===== src/rtl/dmem_pkg.sv =====
// dmem_pkg: shared constants and types for the data-memory arbiter.
//   - default address/data/index widths
//   - requester port indices
//   - rsp_t: one-cycle response record captured when an access is accepted
package dmem_pkg;

   localparam int ADDR_W_DEF = 32;
   localparam int DATA_W_DEF = 32;
   localparam int IDX_W_DEF  = 16;

   localparam logic PORT_CPU = 1'b0;
   localparam logic PORT_LDR = 1'b1;

   typedef struct packed {
      logic valid;  // an access was accepted last cycle
      logic port;   // which requester owns the response
      logic rd;     // access was a read
      logic err;    // address was out of range, memory not touched
   } rsp_t;

endpackage


===== src/rtl/dmem_prio_sel.sv =====
// dmem_prio_sel: two-way grant logic with a bounded port-0 streak.
//   clk, rst_n      clock, async active-low reset
//   req0_valid      CPU request (already qualified by reset)
//   req1_valid      loader/debug request (already qualified by reset)
//   gnt0, gnt1      one-hot (or zero) grant, combinational
// Port 0 normally wins a tie; after MAX_STREAK consecutive port-0 grants
// with port 1 waiting, port 1 is forced through once.
module dmem_prio_sel #(
   parameter int MAX_STREAK = 4
) (
   input  logic clk,
   input  logic rst_n,
   input  logic req0_valid,
   input  logic req1_valid,
   output logic gnt0,
   output logic gnt1
);

   logic [3:0] streak;
   logic       at_max;

   assign at_max = (streak == 4'(MAX_STREAK));
   assign gnt1   = req1_valid && (!req0_valid || at_max);
   assign gnt0   = req0_valid && !gnt1;

   // Streak only measures how long port 1 has been kept waiting, so it
   // resets whenever port 1 is not asking or has just been served.
   always_ff @(posedge clk or negedge rst_n) begin
      if (!rst_n)
         streak <= '0;
      else if (!req1_valid || gnt1)
         streak <= '0;
      else if (gnt0 && !at_max)
         streak <= streak + 4'd1;
   end

endmodule


===== src/rtl/dmem_arbiter.sv =====
// dmem_arbiter: shares a single-port data memory between the CPU (port 0)
// and the loader/debug port (port 1). One access per clock, no wait states,
// one-cycle response for every accepted access (reads, writes, errors).
//   clk, rst_n                      clock, async active-low reset
//   reqN_valid/we/addr/wdata        request from port N
//   reqN_ready                      port N accepted this cycle
//   rspN_valid/rdata/err            response for the access accepted last cycle
//   mem_rd/wrt/addr/datain          memory command
//   mem_dataout                     memory read data, valid cycle after mem_rd
module dmem_arbiter
   import dmem_pkg::*;
#(
   parameter int ADDR_W     = ADDR_W_DEF,
   parameter int DATA_W     = DATA_W_DEF,
   parameter int IDX_W      = IDX_W_DEF,
   parameter int MAX_STREAK = 4
) (
   input  logic              clk,
   input  logic              rst_n,
   input  logic              req0_valid,
   input  logic              req0_we,
   input  logic [ADDR_W-1:0] req0_addr,
   input  logic [DATA_W-1:0] req0_wdata,
   output logic              req0_ready,
   output logic              rsp0_valid,
   output logic [DATA_W-1:0] rsp0_rdata,
   output logic              rsp0_err,
   input  logic              req1_valid,
   input  logic              req1_we,
   input  logic [ADDR_W-1:0] req1_addr,
   input  logic [DATA_W-1:0] req1_wdata,
   output logic              req1_ready,
   output logic              rsp1_valid,
   output logic [DATA_W-1:0] rsp1_rdata,
   output logic              rsp1_err,
   output logic              mem_rd,
   output logic              mem_wrt,
   output logic [ADDR_W-1:0] mem_addr,
   output logic [DATA_W-1:0] mem_datain,
   input  logic [DATA_W-1:0] mem_dataout
);

   // Requests are masked while reset is held so nothing is accepted or
   // issued to memory until release.
   logic v0, v1;
   logic gnt0, gnt1;
   assign v0 = req0_valid && rst_n;
   assign v1 = req1_valid && rst_n;

   dmem_prio_sel #(.MAX_STREAK(MAX_STREAK)) u_sel (
      .clk        (clk),
      .rst_n      (rst_n),
      .req0_valid (v0),
      .req1_valid (v1),
      .gnt0       (gnt0),
      .gnt1       (gnt1)
   );

   assign req0_ready = gnt0;
   assign req1_ready = gnt1;

   // Mux the granted request onto a single command.
   logic              acc;
   logic              sel_we;
   logic [ADDR_W-1:0] sel_addr;
   logic [DATA_W-1:0] sel_wdata;
   logic              oor;
   logic              issue;

   assign acc       = gnt0 || gnt1;
   assign sel_we    = gnt1 ? req1_we    : req0_we;
   assign sel_addr  = gnt1 ? req1_addr  : req0_addr;
   assign sel_wdata = gnt1 ? req1_wdata : req0_wdata;
   assign oor       = (sel_addr >> IDX_W) != '0;
   assign issue     = acc && !oor;

   assign mem_rd     = issue && !sel_we;
   assign mem_wrt    = issue &&  sel_we;
   assign mem_addr   = issue ? sel_addr  : '0;
   assign mem_datain = issue ? sel_wdata : '0;

   // Response record; async reset drops any in-flight response.
   rsp_t pend;

   always_ff @(posedge clk or negedge rst_n) begin
      if (!rst_n) begin
         pend <= '0;
      end else begin
         pend.valid <= acc;
         pend.port  <= gnt1 ? PORT_LDR : PORT_CPU;
         pend.rd    <= acc && !sel_we;
         pend.err   <= acc && oor;
      end
   end

   logic [DATA_W-1:0] rd_data;
   logic              own0, own1;

   assign rd_data = (pend.rd && !pend.err) ? mem_dataout : '0;
   assign own0    = pend.valid && (pend.port == PORT_CPU);
   assign own1    = pend.valid && (pend.port == PORT_LDR);

   assign rsp0_valid = own0;
   assign rsp0_err   = own0 && pend.err;
   assign rsp0_rdata = own0 ? rd_data : '0;
   assign rsp1_valid = own1;
   assign rsp1_err   = own1 && pend.err;
   assign rsp1_rdata = own1 ? rd_data : '0;

endmodule


===== config.mk =====
export PLATFORM = ihp-sg13g2
export DESIGN_NAME = dmem_arbiter
export DESIGN_NICKNAME = d
export VERILOG_FILES = /design/src/rtl/dmem_pkg.sv /design/src/rtl/dmem_prio_sel.sv /design/src/rtl/dmem_arbiter.sv
export SDC_FILE = /design/constraint.sdc
export NUM_CORES = 1
export LEC_CHECK = 0
export BUFFER_PORTS_ARGS = -buffer_cell sg13g2_buf_2
export CAP_MARGIN = 20
export CORE_MARGIN = 18
export CORE_UTILIZATION = 35
export CTS_CLUSTER_SIZE = 4
export DETAILED_ROUTE_END_ITERATION = 10
export GPL_ROUTABILITY_DRIVEN = 0
export GPL_TIMING_DRIVEN = 0
export PLACE_DENSITY = 0.91
export SLEW_MARGIN = 25
export SYNTH_ARGS = -nofsm -noshare
export SYNTH_HDL_FRONTEND = slang
export SYNTH_HIERARCHICAL = 1
export SYNTH_SLANG_ARGS = --single-unit

===== constraint.sdc =====
create_clock -name clk -period 3.04 [get_ports clk]
set_input_delay 0.304 -clock clk [delete_from_list [all_inputs] [get_ports clk]]
set_output_delay 0.304 -clock clk [all_outputs]
set_load 0.02 [all_outputs]

# [Word level (Yosys, flattened, before mapping)]
# Index checks and enable logic that the tools add are counted.
[totals] mem_bits_ro=0 inputBits=166 regBits=8 ram_bits=0 out_inout_bits=136 memories=0 latch_bits=0 elab_cells=46
[op_classes] add_sub_neg=1 mux=11 div_mod_pow=0 bitwise=1 shifts=0 order_cmp=0 eq_ne=1 n_reduce_logical=27 n_mul=0
[ops] cell="$mux W32" count=7
[ops] cell="$reduce_bool A32 Y1" count=1
[ops] cell="$logic_and A1 B1 Y1" count=15
[ops] cell="$mux W4" count=2
[ops] cell="$logic_not A1 Y1" count=7
[ops] cell="$add A4 B1 Y4 const B" count=1
[ops] cell="$eq A4 B3 Y1 const B" count=1
[ops] cell="$logic_or A1 B1 Y1" count=3
[ops] cell="$mux W1" count=2
[ops] cell="$reduce_bool A2 Y1" count=1
[ops] cell="$not A1 Y1" count=1

# [Depth between registers and ports, before layout]
[logic_depth] depth_word=9 ltp_mapped=10 mapped_depth_nobuf=7

# [Hierarchy]
# Netlist, hierarchy kept.
[modules_own_cells] module="dmem_arbiter" cells_each=237 seq_area_each_um2=196.0 instances=1 area_per_inst_um2=2676.2
[modules_own_cells] module="dmem_prio_sel" cells_each=23 seq_area_each_um2=196.0 instances=1 area_per_inst_um2=373.8

# [Least setup slack after synthesis]
# OpenSTA, ideal clock, no wires.
[synth_path] kind="input-to-output" startpoint="input port req0_valid" endpoint="output port mem_addr[0]" arrival_time_ps=1383 n_path_buf=3 cell_stages=10 path_slack_ps=1353 required_time_ps=2736 path_cell_list="and2_1 > o21ai_1 > and2_1 > buf_8 > nor4_2 > and4_1 > a22oi_1 > buf_8 > buf_16 > nor2_2"
[synth_via] elab_chain_cells=9 word_cells_on_any_way=12 classes_between="mux (2); reduce/logical (10)"
[synth_rtl] element="start, declared" line_no="dmem_arbiter.sv:20" text="input logic req0_valid,"
[synth_rtl] element="$logic_and A1 B1 Y1 *" line_no="dmem_arbiter.sv:47" text="assign v0 = req0_valid && rst_n;"
[synth_rtl] element="$logic_not A1 Y1 *" line_no="dmem_prio_sel.sv:23" text="assign gnt1 = req1_valid && (!req0_valid || at_max);"
[synth_rtl] element="$logic_or A1 B1 Y1 *" line_no="dmem_prio_sel.sv:23"
[synth_rtl] element="$logic_and A1 B1 Y1 *" line_no="dmem_prio_sel.sv:23"
[synth_rtl] element="via req1_ready" line_no="dmem_arbiter.sv:32" text="output logic req1_ready,"
[synth_rtl] element="$mux W32 / $logic_not A1 Y1 (equally long branches)" line_no="dmem_arbiter.sv:72, dmem_prio_sel.sv:24"
[synth_rtl] element="$reduce_bool A32 Y1 / $logic_and A1 B1 Y1 (equally long branches)" line_no="dmem_arbiter.sv:74, dmem_prio_sel.sv:24"
[synth_rtl] element="$logic_not A1 Y1 / $logic_or A1 B1 Y1 (equally long branches)" line_no="dmem_arbiter.sv:75, dmem_arbiter.sv:70"
[synth_rtl] element="$logic_and A1 B1 Y1" line_no="dmem_arbiter.sv:75" text="assign issue = acc && !oor;"
[synth_rtl] element="$mux W32 *" line_no="dmem_arbiter.sv:79" text="assign mem_addr = issue ? sel_addr : '0;"
[synth_rtl] element="end, declared" line_no="dmem_arbiter.sv:38" text="output logic [ADDR_W-1:0] mem_addr,"
# Mark *: on every way through the listed nets, which the timed path passes. The rest lies on a longest branch.

# [Worst setup path after layout]
[layout_path] startpoint="input port rst_n" endpoint="output port mem_addr[0]"
[layout_via] elab_chain_cells=9 word_cells_on_any_way=13 classes_between="mux (2); reduce/logical (11)"
[layout_rtl] element="start, declared" line_no="dmem_arbiter.sv:19" text="input logic rst_n,"
[layout_rtl] element="$logic_and A1 B1 Y1 *" line_no="dmem_arbiter.sv:47"
[layout_rtl] element="via v0" line_no="dmem_arbiter.sv:45" text="logic v0, v1;"
[layout_rtl] element="$logic_not A1 Y1" line_no="dmem_prio_sel.sv:23"
[layout_rtl] element="$logic_or A1 B1 Y1" line_no="dmem_prio_sel.sv:23"
[layout_rtl] element="$logic_and A1 B1 Y1" line_no="dmem_prio_sel.sv:23"
[layout_rtl] element="$mux W32 / $logic_not A1 Y1 (equally long branches)" line_no="dmem_arbiter.sv:72, dmem_prio_sel.sv:24"
[layout_rtl] element="$reduce_bool A32 Y1 / $logic_and A1 B1 Y1 (equally long branches)" line_no="dmem_arbiter.sv:74, dmem_prio_sel.sv:24"
[layout_rtl] element="$logic_not A1 Y1 / $logic_or A1 B1 Y1 (equally long branches)" line_no="dmem_arbiter.sv:75, dmem_arbiter.sv:70"
[layout_rtl] element="$logic_and A1 B1 Y1" line_no="dmem_arbiter.sv:75"
[layout_rtl] element="$mux W32 *" line_no="dmem_arbiter.sv:79"
# Marks and branches as above.

==> results.py <==
metrics = {
    "die": {
        "nWellTaps": 0,
        "die_height_um": 129.4,
        "rows": 24,
        "die_area_mm2": 0.01674,
        "core_mm2": 0.008448,
        "num_io_pins": 302,
        "dieWidth_um": 129.4,
        "initial_utilization_pct": 36.13,
    },
    "drt": {
        "avgViaCountPerCell": 4.901,
        "first_pass_iters": 4,
        "drt_iter0_markers": 213,
        "wirelength_um": 16060,
        "drtAntennaViolNets": 0,
        "wl_metal2_um": 7769,
        "wire_per_inst_um": 27.41,
        "wl_metal3_um": 7764,
        "drc": 0,
        "wl_metal4_um": 526,
        "vias": 2872,
    },
    "sta": {
        "drv_fanout": 0,
        "fmax_mhz": 398.9,
        "finalCriticalPeriod_ns": 2.507,
        "final-hold-violation-count": 0,
        "min_period_over_period_pct": 82.47,
        "setup_viol_count_final": 0,
        "clock-skew-final_ns": 0.001813,
        "max-slew-margin-rel_pct": 89.89,
        "fin_setup_tns_ns": 0,
        "rsz0062_at_grt": "false",
        "worstMarginPinSlew_ns": 0.2536,
        "final_max_slew_viol_count": 0,
    },
    "global_route": {
        "overflow": 0,
        "grt_pass1_vias": 2866,
        "grt_usage_pct": 12.05,
        "antenna_found_initial": 0,
        "grt_first_pass_wirelength_um": 21790,
        "grt_max_degree": 9,
    },
    "finish": {
        "nets": 754,
        "regArea_um2": 391.9,
        "multiInputGateArea_mm2": 0.002114,
        "drive_gt1_share_pct": 59.90,
        "diodes": 0,
        "n_fill_cell": 468,
        "fin_area_mm2": 0.005957,
        "syn_to_final_growth_pct": 95.18,
    },
    "setup_path": {
        "cp_slowest_cell": "buf_1",
        "reg2reg_slack_ns": 1.49,
        "worstPathMaxFanout": 8,
        "required_ns": 2.74,
        "cp_top_family": "buffers and inverters",
        "criticalPathCategory": "input port to output pin",
        "critPathBufInv": 8,
        "cpPeakStageDelay_ns": 0.19,
        "crit_top_cell": "buf_1",
        "arrival_ns": 2.20,
        "cp-end-kind": "output pin",
        "worstPathCellList": "buf_2, buf_1, and2_1, o21ai_1, and2_1, buf_8, buf_1, nor4_2, and4_1, a22oi_1, buf_8, buf_16, buf_1, nor2_2, buf_2",
        "cp-start-kind": "input port",
    },
    "synthesis": {
        "synth_most_common_cell": "and2_1",
        "synth_warnings": 4,
        "synth.distinct_cells": 29,
        "yosys_register_bits": 8,
        "avgSynthCellArea_um2": 11.74,
        "yosysTopAreaCell": "and2_1",
        "ys_seq_area_share_pct": 12.85,
        "postSynthCellCount": 260,
        "synth_top_cell_area_share_pct": 20.82,
        "synthFlopType": "dfrbpq_1",
        "synth_common_cells": "70 x and2_1, 50 x a22oi_1, 49 x nor2_2",
        "yosys-top-cells-area": "and2_1 21%, a22oi_1 18%, nor2_2 17%, dfrbpq_1 13%, buf_16 7.4%",
        "syn_area_mm2": 0.003052,
    },
    "clock_network": {
        "cts_made_buffers": 3,
        "clock-sinks": 8,
        "root_buffer": "buf_4",
        "insertion_delay_ns": 0.16,
        "cts_tree": "built",
        "htree_levels": 1,
        "clk_pin_slew_worst_paths_ns": 0.03,
        "cts_resized": 0,
        "post-cts-setup-buffers": 0,
        "hold_buffers": 0,
        "clock_path_buffers": 2,
    },
    "placement": {
        "hpwl_um": 14770,
        "place_area_mm2": 0.005913,
        "io_buffers": 285,
    },
    "hold_path": {
        "hp-class": "flop to flop",
    },
    "power_and_ir_drop": {
        "leakagePower_nw": 202.4,
        "power_density_mw_per_mm2": 61.94,
        "ir_worst_vdd_uv": 639.9,
    },
    "job": {
        "drv_cap": 0,
    },
    "outcome": {
        "status": "completed",
    },
}
## layout make-up
cell class / instances / area share (%)
timing repair buffer: 308 / 46.21
multi-input combinational: 208 / 35.49
buffer: 40 / 8.772
sequential: 8 / 6.579
tie: 16 / 1.949
clock buffer: 3 / 0.7310
inverter: 3 / 0.2741
## per-layer routing
| metal | vias to the layer above | global-route usage (%) | part of all wire, % |
|---|---|---|---|
| Metal1 | 1516 | - | - |
| Metal2 | 1250 | 29.65 | 48 |
| Metal3 | 106 | 19.69 | 48 |
| Metal4 | 0 | 0 | 3.3 |
| Metal5 | - | 0 | 0 |
## kinds of logic (layout without fill, tap and decap cells)
family / after synthesis / after routing / synth area share [%]
AOI/OAI and AO/OA: 54 / 54 / 18.97
DFF: 8 / 8 / 12.85
other: 1 / 16 / 0.2380
buffers and inverters: 43 / 354 / 17.67
and+or+nand+nor: 152 / 152 / 49.32
xor gates and xnor gates: 2 / 2 / 0.9518
## flip-flops by register name, indices dropped and copies added, names as in the netlist
register,flops
pend,4
u_sel/streak,4
## cells in the final DEF (no fill, tap or decap), drive strengths merged
master,count
a21oi,2
a22oi,50
and2,70
and4,2
buf,351
dfrbpq,8
inv,3
nand2,2
nand2b,4
nand3,1
nor2,56
nor2b,5
nor3,4
nor4,6
o21ai,2
or2,2
tielo,16
xnor2,1
xor2,1
## path summary, 6_finish.rpt
| kind | depth (start not counted) | start | endpoint |
|---|---|---|---|
| worst max-delay path | 15 | rst_n | mem_addr[0] |
| worst min-delay path | 2 | u_sel/streak[2] | u_sel/streak[2] |
| worst max register to register | 10 | u_sel/streak[0] | pend[0] |
| worst min register to register | 2 | u_sel/streak[2] | u_sel/streak[2] |
| max in group asynchronous | 2 | rst_n | pend[1] |
| min in group asynchronous | 1 | rst_n | u_sel/streak[3] |
## worst min-delay path: stages, from the launching register on
cell	delay, ns
dfrbpq_1	0.19
a21oi_1	0.05
nor3_1	0.04
## power breakdown
| group | switching [W] | internal [W] |
|---|---|---|
| Sequential | 0.00000116 | 0.000146 |
| Combinational | 0.0000778 | 0.0000867 |
| Clock | 0.0000208 | 0.0000360 |
## through the flow
step | hold WS (ns) | utilization (%) | worst slack (ns) | total power (W) | std cells
after global routing | 0.3157 | 70.51 | 0.3428 | 0.0003876 | 586
after CTS | 0.3115 | 70.51 | 0.4856 | 0.0003670 | 586
after floorplan | 0.2841 | - | 1.353 | 0.0002127 | 275
after detailed placement | 0.3026 | 70.00 | 0.4988 | 0.0003099 | 583
after global placement | 0.2960 | 68.02 | 1.071 | 0.0003001 | 560
final | 0.3115 | 70.51 | 0.5330 | 0.0003690 | 586
(Power assumes the default switching activity.)
